[src/rtl/analyzer_pkg.sv]
// Shared definitions for the analyzer capture and readback controllers:
// trace depth derivation, state encodings and packet field layout.
package analyzer_pkg;

  typedef enum logic [2:0] {
    ST_IDLE  = 3'd0,
    ST_FILL  = 3'd1,
    ST_ARMED = 3'd2,
    ST_POST  = 3'd3,
    ST_FLUSH = 3'd4
  } capture_state_t;

  localparam int unsigned PKT_SAMPLE_LSB = 0;

  // The delta field sits directly above the raw sample in each packet.
  function automatic int unsigned pkt_delta_lsb(input int unsigned sample_width);
    return sample_width;
  endfunction

  function automatic int unsigned packet_depth(input int unsigned capacity,
                                               input int unsigned packet_width,
                                               input int unsigned word_width);
    int unsigned words_per_packet;
    words_per_packet = packet_width / 8 / word_width;
    return capacity / word_width / words_per_packet;
  endfunction

  function automatic int unsigned max_sample_number(input int unsigned capacity,
                                                    input int unsigned packet_width,
                                                    input int unsigned word_width);
    return packet_depth(capacity, packet_width, word_width) - 1;
  endfunction

endpackage

[src/rtl/analyzer_delta_timer.sv]
// Saturating cycle counter giving the gap between consecutive captured samples.
// start parks it at 0 so the first sample of a run carries delta 0.
module analyzer_delta_timer #(
  parameter int unsigned WIDTH = 16
) (
  input  logic             clk,
  input  logic             reset,
  input  logic             start,
  input  logic             capture,
  output logic [WIDTH-1:0] delta
);

  logic running;

  always_ff @(posedge clk or posedge reset) begin
    if (reset) begin
      delta   <= '0;
      running <= 1'b0;
    end else if (start) begin
      delta   <= '0;
      running <= 1'b0;
    end else if (capture) begin
      delta   <= WIDTH'(1);
      running <= 1'b1;
    end else if (running && (delta != '1)) begin
      delta <= delta + 1'b1;
    end
  end

endmodule

[src/rtl/analyzer_capture_fsm.sv]
// Capture stage: packs qualified samples with a cycle delta, writes them into the
// circular trace memory and sequences pre-fill, trigger and post-trigger capture.
//
// state    | meaning
// IDLE     | waiting for arm; results of the last run are valid
// FILL     | capturing the pre-trigger history, trigger ignored
// ARMED    | capturing with wrap, looking for a trigger
// POST     | capturing the post-trigger samples
// FLUSH    | no new captures, draining the holding entry
module analyzer_capture_fsm
  import analyzer_pkg::*;
#(
  parameter int unsigned SAMPLE_WIDTH        = 16,
  parameter int unsigned SAMPLE_PACKET_WIDTH = 32,
  parameter int unsigned MEMORY_CAPACITY     = 2**27,
  parameter int unsigned MEMORY_WORD_WIDTH   = 2
) (
  input  logic                           clk,
  input  logic                           reset,
  input  logic                           arm,
  input  logic                           abort,
  input  logic [31:0]                    pre_trigger_samples,
  input  logic [31:0]                    post_trigger_samples,
  input  logic                           sample_valid,
  input  logic [SAMPLE_WIDTH-1:0]        sample,
  input  logic                           trigger,
  output logic                           write_req,
  input  logic                           write_allowed,
  output logic [31:0]                    writeSampleNumber,
  output logic [SAMPLE_PACKET_WIDTH-1:0] write_packet,
  output logic                           idle,
  output logic                           triggered,
  output logic                           capture_done,
  output logic                           overrun,
  output logic [31:0]                    sampleNumber_Begin,
  output logic [31:0]                    sampleNumber_End,
  output logic [31:0]                    trigger_sample_number
);

  localparam int unsigned DELTA_WIDTH = SAMPLE_PACKET_WIDTH - pkt_delta_lsb(SAMPLE_WIDTH);
  localparam logic [31:0] DEPTH =
    32'(packet_depth(MEMORY_CAPACITY, SAMPLE_PACKET_WIDTH, MEMORY_WORD_WIDTH));
  localparam logic [31:0] MAX_SAMPLE_NUMBER =
    32'(max_sample_number(MEMORY_CAPACITY, SAMPLE_PACKET_WIDTH, MEMORY_WORD_WIDTH));

  capture_state_t state;
  logic [31:0] wr_slot, captured_count, pre_count, post_count, pre_target, post_target;
  logic        aborted;
  logic [DELTA_WIDTH-1:0] delta;

  logic        capturing, drain, take, drop, timer_start;
  logic [31:0] wr_slot_next, pre_next, post_next;

  assign capturing    = (state == ST_FILL) || (state == ST_ARMED) || (state == ST_POST);
  assign drain        = write_req & write_allowed;
  // An abort cycle neither captures nor drops: the run is already stopping.
  assign take         = sample_valid & capturing & ~abort & (~write_req | drain);
  assign drop         = sample_valid & capturing & ~abort & write_req & ~drain;
  assign wr_slot_next = (wr_slot == MAX_SAMPLE_NUMBER) ? 32'd0 : wr_slot + 32'd1;
  assign pre_next     = pre_count + 32'd1;
  assign post_next    = post_count + 32'd1;
  assign timer_start  = (state == ST_IDLE) & arm;

  analyzer_delta_timer #(
    .WIDTH(DELTA_WIDTH)
  ) u_delta_timer (
    .clk    (clk),
    .reset  (reset),
    .start  (timer_start),
    .capture(take),
    .delta  (delta)
  );

  always_ff @(posedge clk or posedge reset) begin
    if (reset) begin
      state                 <= ST_IDLE;
      wr_slot               <= '0;
      captured_count        <= '0;
      pre_count             <= '0;
      post_count            <= '0;
      pre_target            <= '0;
      post_target           <= '0;
      aborted               <= 1'b0;
      write_req             <= 1'b0;
      writeSampleNumber     <= '0;
      write_packet          <= '0;
      idle                  <= 1'b1;
      triggered             <= 1'b0;
      capture_done          <= 1'b0;
      overrun               <= 1'b0;
      sampleNumber_Begin    <= '0;
      sampleNumber_End      <= '0;
      trigger_sample_number <= '0;
    end else begin
      capture_done <= 1'b0;
      if (drain) write_req <= 1'b0;
      if (take) begin
        write_req         <= 1'b1;
        writeSampleNumber <= wr_slot;
        write_packet      <= {delta, sample};
        wr_slot           <= wr_slot_next;
        if (captured_count != DEPTH) captured_count <= captured_count + 32'd1;
      end
      if (drop) overrun <= 1'b1;

      case (state)
        ST_IDLE: begin
          if (arm) begin
            state          <= (pre_trigger_samples == 32'd0) ? ST_ARMED : ST_FILL;
            idle           <= 1'b0;
            wr_slot        <= '0;
            captured_count <= '0;
            pre_count      <= '0;
            post_count     <= '0;
            triggered      <= 1'b0;
            overrun        <= 1'b0;
            aborted        <= 1'b0;
            pre_target     <= pre_trigger_samples;
            post_target    <= (post_trigger_samples == 32'd0) ? 32'd1 : post_trigger_samples;
          end
        end
        ST_FILL: begin
          if (abort) begin
            state   <= ST_FLUSH;
            aborted <= 1'b1;
          end else if (take) begin
            pre_count <= pre_next;
            if (pre_next >= pre_target) state <= ST_ARMED;
          end
        end
        ST_ARMED: begin
          if (abort) begin
            state   <= ST_FLUSH;
            aborted <= 1'b1;
          end else if (take && trigger) begin
            triggered             <= 1'b1;
            trigger_sample_number <= wr_slot;
            post_count            <= 32'd1;
            state                 <= (post_target == 32'd1) ? ST_FLUSH : ST_POST;
          end
        end
        ST_POST: begin
          if (abort) begin
            state   <= ST_FLUSH;
            aborted <= 1'b1;
          end else if (take) begin
            post_count <= post_next;
            if (post_next >= post_target) state <= ST_FLUSH;
          end
        end
        ST_FLUSH: begin
          if (!write_req || drain) begin
            state              <= ST_IDLE;
            idle               <= 1'b1;
            sampleNumber_End   <= wr_slot;
            sampleNumber_Begin <= (captured_count < DEPTH) ? 32'd0 : wr_slot;
            capture_done       <= ~aborted;
          end
        end
        default: begin
          state <= ST_IDLE;
          idle  <= 1'b1;
        end
      endcase
    end
  end

endmodule
[config.mk]
export PLATFORM = ihp-sg13g2
export DESIGN_NAME = analyzer_capture_fsm
export DESIGN_NICKNAME = d
export VERILOG_FILES = /design/src/rtl/analyzer_pkg.sv /design/src/rtl/analyzer_delta_timer.sv /design/src/rtl/analyzer_capture_fsm.sv
export SDC_FILE = /design/constraint.sdc
export NUM_CORES = 1
export LEC_CHECK = 0
export BUFFER_PORTS_ARGS = -buffer_cell sg13g2_buf_2
export CAP_MARGIN = 0
export CORE_ASPECT_RATIO = 1.75
export CORE_UTILIZATION = 59
export CTS_CLUSTER_DIAMETER = 30
export DETAILED_ROUTE_END_ITERATION = 12
export PLACE_DENSITY = 0.83
export SLEW_MARGIN = 10
export SYNTH_ARGS = -nofsm -noshare
export SYNTH_HDL_FRONTEND = slang
export SYNTH_SLANG_ARGS = --single-unit
[constraint.sdc]
create_clock -name clk -period 8.6 [get_ports clk]
set_input_delay 0.43 -clock clk [delete_from_list [all_inputs] [get_ports clk]]
set_output_delay 0.43 -clock clk [all_outputs]
set_load 0.03 [all_outputs]
==> results.md, run 1 <==
* **outcome** finished, violations left
* **most common library cells after synthesis** sg13g2_dfrbpq_1, sg13g2_buf_1, sg13g2_o21ai_1, sg13g2_nor2_1, sg13g2_mux2_1
* **cell type contributing the most total cell area after synthesis** sg13g2_dfrbpq_1
* **clk root buf** sg13g2_buf_16
* **static leakage power** 1520 nW
* **total power density per cell area** 151 nW/µm²
* **Core ar.** 60500 µm²
* **clock buffers created by TritonCTS** 84
* **type of the worst setup path** register to register
* **worst flop-to-flop path startpoint** wr_slot[4]$_DFF_PP0_
* **final-report setup violation count** 0
* **element type at the critical path start** register
* **max-fanout violation count** 1
* **number of cells upsized or downsized after cts** 0
* **total number of placement rows** 86
* **failing checks** fanout limit
* **clock-pin slew reported for the worst setup and hold paths after clock tree synthesis** 0.02 ns
* **maximum ir drop on the vdd rail** 1810 µV
* **source of the critical timing path** wr_slot[4]$_DFF_PP0_
* **unrepaired setup endpoints after global routing** false
* **most frequent cell after synthesis** sg13g2_dfrbpq_1
* **antenna viol nets, final** 0
* **number of instances in the synthesized netlist** 2104
* **chip height** 362 µm
* **Distinct cells, synth** 33
* **# port buffers** 251
* **first-pass GRT wire length** 119 mm
* **xor/xnor cell area share of the yosys netlist** 4.63%
* **HPWL reported at the end of detailed placement** 53.8 mm
* **area of the die** 80300 µm²
* **average wire length per cell after detail routing** 32.4 µm
* **ports placed on the boundary** 252
* **Max-Cap Viols** 0
* **required time worst endpoint** 8.80 ns
* **ANT cells** 0
* **starting density of the core** 59.5%
* **drc violations** 0
* **Area Growth Syn to Fin** 18.0%
* **Area contributors post-synth** sg13g2_dfrbpq_1, sg13g2_mux2_1, sg13g2_o21ai_1, sg13g2_buf_1, sg13g2_nor2_1
* **Final Hold Viols** 0
* **max-slew violation total from the final report** 0
* **total clock sinks** 378
* **final clock period utilization by the worst path** 34.8%
* **maximum count of clock buffers along a single path** 3
* **average cell area after synthesis** 17.1 µm²
* **via count of the first global-routing pass** 16000
* **mux share of post-synthesis cell area** 7.96%
* **area fraction in and, or, nand and nor cells after synthesis** 18.3%
* **fraction of layout instances using a drive strength above 1** 16.6%
* **Min-Delay Path Class** primary input to register
* **Hold Path Depth** 3
* **# H-tree levels** 4
* **Post-Syn Nets** 2191
* **first-pass detailed-route iteration total** 5
* **worst max-slew margin expressed relative to the limit** 73.0%
* **Hold-fix buffers, CTS** 0
* **CP Max Fanout** 6
* **count of vias placed by the detailed router** 16900
* **final wirelength** 77.9 mm
* **worst-case reg-to-reg path depth** 11
* **Hold Startpoint** post_trigger_samples[2]
* **overflow left after global routing** 0
* **count of fill cells added during filler insertion** 2376
* **Max Fclk** 334 MHz
* **routability cong.** 0.542
* **top flip-flop cell by instance count after synthesis** sg13g2_dfrbpq_1
* **count of placed standard cells in the final layout, fillers left out** 2402
* **number of buffers inserted by post-CTS setup repair** 0
* **Initial DRC Count** 1558
* **clock network latency to the later pin of the worst-skew pair** 0.34 ns
* **area of the mapped netlist** 36000 µm²
* **Yosys warnings** 1
* **Final Critical Period** 2.99 ns
* **global-route usage over all layers** 12.5%
* **tap cell count** 0
* **clock tree from TritonCTS** done
* **Worst Setup End Kind** register
* **number of placed instances with taps included** 2266
* **number of antenna violations at the first check in global routing** 0
* **sequential cell area fraction in the yosys report** 51.4%
* **DIE WIDTH** 222 µm
* **net count reported at finish** 2439
* **Worst-Margin Slew** 0.676 ns
* **Arr. time, crit path** 3.19 ns
* **synthesized-area fraction occupied by ao, oa, aoi and oai cells** 9.92%
* **Seq cells post-synth** 378
* **largest net degree at the start of global routing** 17
* **largest clock skew in the final design** 0.0318 ns
* **ratio of routed vias to standard cells** 7.03
* **Setup Total Neg Slack** 0 ns
* **main combinational cell family by area after synthesis** simple AND/OR/NAND/NOR gates
* **area share of the leading cell type in the synthesized netlist** 51.4%
## metal layers
metal / GRT usage (%) / routed length, µm / up-vias
Metal5: 0 / 62 / -
Metal4: 0.553 / 4930 / 8
Metal3: 17.4 / 31700 / 838
Metal2: 33.6 / 41200 / 8043
Metal1: - / - / 8008
## final cells by class
type	count	area, µm²	share of cell area (%)
Clock inverter	23	172	0.406
Clock buffer	113	4950	11.7
Inverter	103	561	1.32
Multi-Input combinational cell	1352	14700	34.6
Sequential cell	378	18500	43.6
Timing Repair Buffer	433	3600	8.47
## flip-flops by register name (all words and copies together), names as in the netlist
signal / cells
state: 3
write_req: 1
u_delta_timer.delta: 16
capture_done: 1
wr_slot: 32
writeSampleNumber: 32
u_delta_timer.running: 1
sampleNumber_End: 32
write_packet: 32
idle: 1
pre_target: 32
aborted: 1
triggered: 1
post_count: 32
pre_count: 32
sampleNumber_Begin: 32
trigger_sample_number: 32
overrun: 1
post_target: 32
captured_count: 32
## logic make-up after synthesis
group                     after synthesis
and+or+nand+nor                       720
DFF                                   378
buffers and inverters                 374
AOI/OAI and AO/OA                     359
muxes                                 158
xor gates and xnor gates              115
## cells in the final DEF, fill, tap and decap left out, types with 12 or more instances in the layout
cell,instances
sg13g2_and4_1,15
sg13g2_inv_1,112
sg13g2_a22oi_1,52
sg13g2_buf_2,251
sg13g2_a21o_1,30
sg13g2_dfrbpq_1,378
sg13g2_nand4_1,65
sg13g2_xor2_1,56
sg13g2_nand3_1,60
sg13g2_nand2_1,149
sg13g2_nor2b_1,21
sg13g2_a21oi_1,64
sg13g2_and3_1,15
sg13g2_o21ai_1,192
sg13g2_nor3_1,39
sg13g2_or2_1,24
sg13g2_mux2_1,158
sg13g2_buf_1,182
sg13g2_nor4_2,12
sg13g2_a221oi_1,20
sg13g2_xnor2_1,59
sg13g2_and2_1,42
sg13g2_nor2_1,173
sg13g2_nand2b_1,23
sg13g2_nor4_1,49
sg13g2_buf_16,105
## worst paths after layout
check                                              endpoint  slack [ns]
setup / recovery                      wr_slot[31]$_DFF_PP0_        5.61
max in group asynchronous      write_packet[14]$_DFFE_PP0P_        6.21
hold reg to reg            sampleNumber_End[23]$_DFFE_PP0P_        0.29
hold / removal                   post_target[2]$_DFFE_PP0P_        0.27
min in group asynchronous        post_target[7]$_DFFE_PP0P_        0.46
setup reg to reg                      wr_slot[31]$_DFF_PP0_        5.61
## power breakdown
part / switching [mW] / total (mW) / internal, mW
combinational: 0.575 / 0.964 / 0.389
clock: 0.701 / 2.55 / 1.85
sequential: 0.164 / 2.91 / 2.74
## critical path, cell delays in order, from the launching register on
cell	delay [ns]
sg13g2_dfrbpq_1	0.28
sg13g2_nand4_1	0.28
sg13g2_nor3_2	0.19
sg13g2_nand4_1	0.30
sg13g2_nor4_2	0.29
sg13g2_nand4_1	0.40
sg13g2_nor4_2	0.25
sg13g2_nand4_1	0.28
sg13g2_nor2_2	0.18
sg13g2_nand4_1	0.19
sg13g2_xor2_1	0.15
sg13g2_nor2_2	0.07
## through the flow
step	setup slack, ns	area, µm²	utilization, %	power [mW]	hold WS (ns)
2_1_floorplan	1.60	36000	-	3.64	0.246
3_3_place_gp	5.83	37400	61.7	3.81	0.263
3_5_place_dp	5.69	37400	61.7	3.86	0.270
4_1_cts	5.63	42500	70.2	6.41	0.226
5_1_grt	5.43	42500	70.2	6.61	0.169
6_report	5.61	42500	70.2	6.42	0.268
Power figures use the tool's default switching activity.
==> run 2, diff against run 1 <==
- ABC_AREA: not set -> 1
- CORE_UTILIZATION: 59 -> 52
- PLACE_DENSITY: 0.83 -> 0.78
- clock period: 8.6 -> 2.7 ns (I/O delays scaled with it)
==> results.md, run 2 <==
* **unrepaired setup endpoints after global routing** true
* **failing checks** fanout limit, setup timing
* **Placement Setup Slack** -0.159 ns, -5.85 ns
* **detailed-routed wire length on Metal3** 30.2 mm, -4.9%
* **outcome** finished, violations left
* **total power density per cell area** 503 nW/µm², +230%
* **Initial DRC Count** 1327, -15%
* **drc violations** 0, unchanged
* **Area Growth Syn to Fin** 32.2%
* **most frequent cell after synthesis** sg13g2_nand2_1
* **element type at the critical path start** register
* **routability cong.** 0.562, +3.8%
* **Distinct cells, synth** 31, -6.1%
* **total number of placement rows** 87, +1.2%
* **largest clock skew in the final design** 0.0138 ns, -0.0180 ns
* **Fin Hold WS** 0.0341 ns, -0.234 ns
* **fraction of layout instances using a drive strength above 1** 18.4%, +1.8 points
* **net count reported at finish** 2784, +14%
* **required time worst endpoint** 2.90 ns, -5.90 ns
* **fin worst setup slack** -0.162 ns, -5.77 ns
* **Post-Syn Nets** 2141, -2.3%
* **sequential cell area fraction in the yosys report** 56.9%, +5.5 points
* **total clock sinks** 378, unchanged
* **Max Fclk** 349 MHz, +4.6%
* **HPWL reported at the end of detailed placement** 50.3 mm, -6.6%
* **# port buffers** 251, unchanged
* **chip height** 366 µm, +1.2%
* **most numerous cell on the critical path** sg13g2_nand3_1
* **clk root buf** sg13g2_buf_16
* **top flip-flop cell by instance count after synthesis** sg13g2_dfrbpq_1
* **final clock period utilization by the worst path** 106%, +71 points
* **Final Critical Period** 2.86 ns, -0.132 ns
* **largest net degree at the start of global routing** 17, unchanged
* **Core ar.** 62000 µm², +2.5%
* **Arr. time, crit path** 3.06 ns, -0.13 ns
* **cell type contributing the most total cell area after synthesis** sg13g2_dfrbpq_1
* **average cell area after synthesis** 15.9 µm², -7.4%
* **area of the die** 82100 µm², +2.2%
* **ports placed on the boundary** 252, unchanged
* **Final Hold Viols** 0, unchanged
* **wire length the detailed router placed on Metal2** 42.6 mm, +3.3%
* **clock tree from TritonCTS** done
* **main combinational cell family by area after synthesis** simple AND/OR/NAND/NOR gates
* **first-pass detailed-route iteration total** 5, unchanged
* **highest-count cells in the layout ignoring fill and taps** sg13g2_nand2_1, sg13g2_dfrbpq_1, sg13g2_buf_1, sg13g2_buf_2, sg13g2_inv_1
* **number of instances in the synthesized netlist** 2054, -2.4%
* **average wire length per cell after detail routing** 28.6 µm, -12%
* **tap cell count** 0, unchanged
* **clock network latency to the later pin of the worst-skew pair** 0.32 ns, -0.02 ns
* **area share of the leading cell type in the synthesized netlist** 56.9%, +5.5 points
* **count of vias placed by the detailed router** 17500, +3.3%
* **first-pass GRT wire length** 120 mm, +0.62%
* **clock buffers created by TritonCTS** 87, +3.6%
* **mux share of post-synthesis cell area** 2.01%, -6.0 points
* **Metal4 WL** 6.09 mm, +23%
* **area fraction in and, or, nand and nor cells after synthesis** 22.0%, +3.7 points
* **synthesized-area fraction occupied by ao, oa, aoi and oai cells** 10.2%, +0.24 points
* **maximum count of clock buffers along a single path** 3, unchanged
* **max-fanout violation count** 1, unchanged
* **Min-Delay Path Class** primary input to register
* **Seq cells post-synth** 378, unchanged
* **max-slew violation total from the final report** 0, unchanged
* **Worst Setup End Kind** register
* **count of fill cells added during filler insertion** 2583, +8.7%
* **most common library cells after synthesis** sg13g2_nand2_1, sg13g2_dfrbpq_1, sg13g2_inv_1, sg13g2_o21ai_1, sg13g2_nor2_1
* **Yosys warnings** 1, unchanged
* **worst max-slew margin expressed relative to the limit** 83.1%, +10 points
* **ratio of routed vias to standard cells** 6.34, -9.9%
* **final-report setup violation count** 30, +30
* **area of the mapped netlist** 32600 µm², -9.6%
* **number of antenna violations at the first check in global routing** 0, unchanged
* **type of the worst setup path** register to register
* **crit-path max cell delay** 0.19 ns, -0.21 ns
* **DIE WIDTH** 224 µm, +1.1%
* **static leakage power** 1580 nW, +4.1%
* **CP Max Fanout** 6, unchanged
* **commonest non-fill, non-tap cell in the layout** sg13g2_nand2_1
* **library cell contributing the largest single delay on the critical path** sg13g2_nand4_1
* **Area contributors post-synth** sg13g2_dfrbpq_1, sg13g2_nand2_1, sg13g2_o21ai_1, sg13g2_inv_1, sg13g2_nor2_1
* **maximum ir drop on the vdd rail** 9440 µV, +420%
* **overflow left after global routing** 0, unchanged
* **xor/xnor cell area share of the yosys netlist** 1.20%, -3.4 points
* **Worst-Margin Slew** 0.424 ns, -0.252 ns
* **antenna viol nets, final** 0, unchanged
* **clock-pin slew reported for the worst setup and hold paths after clock tree synthesis** 0.02 ns, about the same
* **Max-Cap Viols** 0, unchanged
* **ANT cells** 0, unchanged
* **global-route usage over all layers** 12.4%, -0.12 points
* **starting density of the core** 52.5%, -7.0 points
* **# H-tree levels** 4, unchanged
* **final wirelength** 78.8 mm, +1.2%
* **via count of the first global-routing pass** 16300, +2.1%
run 2: changes by cell type after synthesis, sizes merged, moves of 52 or more:
cell	change
buf	-154
nor3	+55
nand2	+272
xor2	-52
inv	+167
o21ai	+72
mux2	-122
run 2: layout make-up:
class                           instances  area, µm²  area share, %
Inverter                              270       1500           3.49
Sequential cell                       378      18500           43.0
Clock buffer                          112       4910           11.4
Multi-Input combinational cell       1289      11700           27.1
Timing Repair Buffer                  671       6190           14.4
Clock inverter                         34        249          0.578
run 2: metal layers:
layer	GRT usage, %	share of wire (%)	vias to the layer above
Metal1	-	-	8347
Metal5	0	0.046	-
Metal4	0.837	7.7	9
Metal3	16.2	38	904
Metal2	34.9	54	8201
run 2: path summary, 6_finish.rpt:
path | cells after the start | from | to | slack, ns
max | 26 | pre_count[2]$_DFFE_PP0P_ | state[0]$_DFFE_PP0P_ | -0.16
min | 2 | pre_trigger_samples[28] | pre_target[28]$_DFFE_PP0P_ | 0.03
max reg2reg | 26 | pre_count[2]$_DFFE_PP0P_ | state[0]$_DFFE_PP0P_ | -0.16
min reg2reg | 2 | trigger_sample_number[18]$_DFFE_PP0P_ | trigger_sample_number[18]$_DFFE_PP0P_ | 0.29
max in group asynchronous | 7 | reset | write_packet[29]$_DFFE_PP0P_ | 1.27
min in group asynchronous | 3 | reset | post_target[14]$_DFFE_PP0P_ | 0.42
run 2: stage by stage:
stage                     std cells  total power [mW]  util (%)  area (µm²)  TNS, ns
final                          2754              21.6      69.4       43000    -1.87
after global routing           2754              22.3      69.4       43000   -17.14
after CTS                      2741              21.4      68.9       42700    -1.23
after detailed placement       2440              13.2      57.5       35700    -1.03
after global placement         2440              13.1      57.5       35700   -0.389
after floorplan                2054              11.9         -       32600   -0.447
run 2: cell families after synthesis:
| kind of cell | Yosys count |
|---|---|
| compound gates | 353 |
| simple gates | 873 |
| mux | 36 |
| xor+xnor | 27 |
| flops | 378 |
| buf+inv | 387 |
run 2: worst max-delay path: cells and delay by family (launching register included):
kind / cells / cell delay [ns]
buf+inv: 3 / 0.20
flops: 1 / 0.18
simple gates: 23 / 2.38
run 2: repair_timing:
item,in CTS,in global routing
endpoints found under the setup margin,9,20
hold buffers,80,0
setup buffers,75,34
endpoints found under the hold margin,81,0
pin swaps,15,20
gates resized for setup,11,57
run 2: power by group:
part	total, mW	internal, mW	switching, mW
logic	3.77	1.29	2.48
registers	9.73	9.22	0.511
clock network	8.14	5.86	2.29
==> run 3, diff against run 2 <==
- CORE_UTILIZATION: 52 -> 58
- PLACE_DENSITY: 0.78 -> 0.83
- clock period: 2.7 -> 3.2 ns (I/O delays scaled with it)
==> results.md, run 3 (synthesis results as in run 2) <==
* **outcome** finished, violations left
* **failing checks** fanout limit, setup timing
* **element type at the critical path start** register
* **clock network latency to the later pin of the worst-skew pair** 0.32 ns, about the same
* **area of the die** 74600 µm², -9.1%
* **most numerous cell on the critical path** sg13g2_nor2_2
* **overflow left after global routing** 0, unchanged
* **Final Hold Viols** 0, unchanged
* **Area Growth Syn to Fin** 27.6%
* **ANT cells** 0, unchanged
* **chip height** 348 µm, -4.8%
* **routability cong.** 0.517, -8.0%
* **overall power after layout** 18.2 mW, -16%
* **HPWL reported at the end of detailed placement** 48.1 mm, -4.3%
* **max-slew violation total from the final report** 0, unchanged
* **via count of the first global-routing pass** 15800, -3.0%
* **GR Metal4 Demand/Resource** 1.15%, +0.31 points
* **required time worst endpoint** 3.40 ns, +0.50 ns
* **count of vias placed by the detailed router** 17000, -2.8%
* **clock-pin slew reported for the worst setup and hold paths after clock tree synthesis** 0.02 ns, about the same
* **largest clock skew in the final design** 0.0105 ns, -0.00335 ns
* **ports placed on the boundary** 252, unchanged
* **total number of placement rows** 82, -5.7%
* **DIE WIDTH** 214 µm, -4.5%
* **# port buffers** 251, unchanged
* **Metal4 WL** 5.95 mm, -2.2%
* **CP Max Fanout** 5, -1
* **worst-case reg-to-reg path depth** 30, +15%
* **global-route usage over all layers** 13.1%, +0.64 points
* **max-fanout violation count** 1, unchanged
* **final-report setup violation count** 3, -90%
* **maximum count of clock buffers along a single path** 3, unchanged
* **Arr. time, crit path** 3.44 ns, +0.38 ns
* **Initial DRC Count** 1259, -5.1%
* **Worst-Margin Slew** 0.431 ns, +0.00721 ns
* **area taken by multi-input logic gates** 11600 µm², -0.37%
* **Min-Delay Path Class** primary input to register
* **ratio of routed vias to standard cells** 6.53, +2.9%
* **largest net degree at the start of global routing** 17, unchanged
* **Reg-to-Reg End** wr_slot[30]$_DFF_PP0_
* **antenna viol nets, final** 0, unchanged
* **starting density of the core** 58.8%, +6.3 points
* **library cell contributing the largest single delay on the critical path** sg13g2_dfrbpq_2
* **fraction of layout instances using a drive strength above 1** 17.9%, -0.54 points
* **Max Fclk** 308 MHz, -12%
* **first-pass detailed-route iteration total** 5, unchanged
* **Final Critical Period** 3.25 ns, +0.386 ns
* **type of the worst setup path** register to register
* **share of the core filled with cells** 75.1%, +5.7 points
* **Max-Cap Viols** 0, unchanged
* **highest-count cells in the layout ignoring fill and taps** sg13g2_nand2_1, sg13g2_dfrbpq_1, sg13g2_inv_1, sg13g2_o21ai_1, sg13g2_buf_2
* **static leakage power** 1270 nW, -20%
* **crit-path max cell delay** 0.19 ns, about the same
* **fin worst setup slack** -0.0472 ns, +0.114 ns
* **detailed-routed wire length on Metal3** 29.2 mm, -3.3%
* **internal reg-to-reg setup slack** -0.05 ns, +0.11 ns
* **maximum ir drop on the vdd rail** 6940 µV, -27%
* **clk root buf** sg13g2_buf_16
* **Seq. cell area** 18500 µm², about the same
* **GR Util Metal3** 17.2%, +1.0 points
* **end of the critical path** wr_slot[30]$_DFF_PP0_
* **first-pass GRT wire length** 115 mm, -3.9%
* **average wire length per cell after detail routing** 29.3 µm, +2.5%
* **peak-usage layer in the global routing report** Metal2
* **worst max-slew margin expressed relative to the limit** 82.8%, -0.29 points
* **net count reported at finish** 2639, -5.2%
* **commonest non-fill, non-tap cell in the layout** sg13g2_nand2_1
* **Worst Setup End Kind** register
* **total clock sinks** 378, unchanged
* **drc violations** 0, unchanged
* **tap cell count** 0, unchanged
* **clock tree from TritonCTS** done
* **number of antenna violations at the first check in global routing** 0, unchanged
* **GR Util Metal2** 35.7%, +0.77 points
* **clock buffers created by TritonCTS** 84, -3.4%
* **worst flop-to-flop path startpoint** state[1]$_DFFE_PP0P_
* **unrepaired setup endpoints after global routing** true
* **count of fill cells added during filler insertion** 1975, -24%
* **final wirelength** 76.4 mm, -3.1%
* **wire length the detailed router placed on Metal2** 41.2 mm, -3.2%
* **final clock period utilization by the worst path** 101%, -4.5 points
* **Core ar.** 55300 µm², -11%
* **total power density per cell area** 439 nW/µm², -13%
* **source of the critical timing path** state[1]$_DFFE_PP0P_
* **# H-tree levels** 4, unchanged
==> run 3: worst min path at each step <==
stage                     slack, ns                      endpoint                startpoint  depth (start not counted)
after global placement         0.24        capture_done$_DFF_PP0_       aborted$_DFFE_PP0P_                          1
after CTS                    0.0008  write_packet[14]$_DFFE_PP0P_                sample[14]                          2
after detailed placement       0.24        capture_done$_DFF_PP0_       aborted$_DFFE_PP0P_                          1
after floorplan                0.23        capture_done$_DFF_PP0_       aborted$_DFFE_PP0P_                          1
final                          0.03   post_target[22]$_DFFE_PP0P_  post_trigger_samples[22]                          3
after global routing          -0.02   post_target[22]$_DFFE_PP0P_  post_trigger_samples[22]                          3
==> run 3: final cells by class <==
type                            count  area share [%]
Multi-Input combinational cell   1289            28.0
Clock buffer                      113            12.0
Timing Repair Buffer              529            11.4
Inverter                          270            3.58
Sequential cell                   378            44.6
Clock inverter                     23           0.432
==> run 3: report_power, final <==
| group | total [mW] | internal, mW | switching, mW |
|---|---|---|---|
| clock network | 6.92 | 5.02 | 1.90 |
| registers | 8.23 | 7.78 | 0.451 |
| logic | 3.09 | 1.01 | 2.07 |
| total | 18.2 | 13.8 | 4.43 |
==> run 3: metal layers <==
layer / share of wire [%] / up-vias
Metal5: 0.059 / -
Metal4: 7.8 / 10
Metal3: 38 / 915
Metal2: 54 / 7979
Metal1: - / 8076
==> run 3: what timing repair did <==
| item | 4_1_cts | 5_1_grt |
|---|---|---|
| hold buffers | 40 | 7 |
| cloned | 0 | 0 |
| setup buffers | 12 | 47 |
| resized for setup | 0 | 34 |
| endpoints found under the hold margin | 40 | 7 |
| setup endpoints to repair | 6 | 10 |
| pin swaps | 9 | 38 |
==> run 3: through the flow <==
stage / cells / instance area [µm²] / TNS (ns) / hold WS [ns] / setup slack [ns]
after floorplan: 2054 / 32600 / 0 / 0.232 / 0.377
after global placement: 2360 / 35000 / 0 / 0.239 / 0.0265
after detailed placement: 2360 / 35000 / -0.279 / 0.244 / -0.0735
after CTS: 2548 / 41000 / 0 / 0.000841 / 0.000268
after global routing: 2602 / 41600 / -1.76 / -0.0159 / -0.298
final: 2602 / 41600 / -0.0722 / 0.0266 / -0.0472
==> run 3: critical path, delay by kind of cell (launching register included) <==
| family | cells | cell delay [ns] |
|---|---|---|
| DFF | 1 | 0.19 |
| buffers and inverters | 1 | 0.11 |
| and+or+nand+nor | 29 | 2.85 |
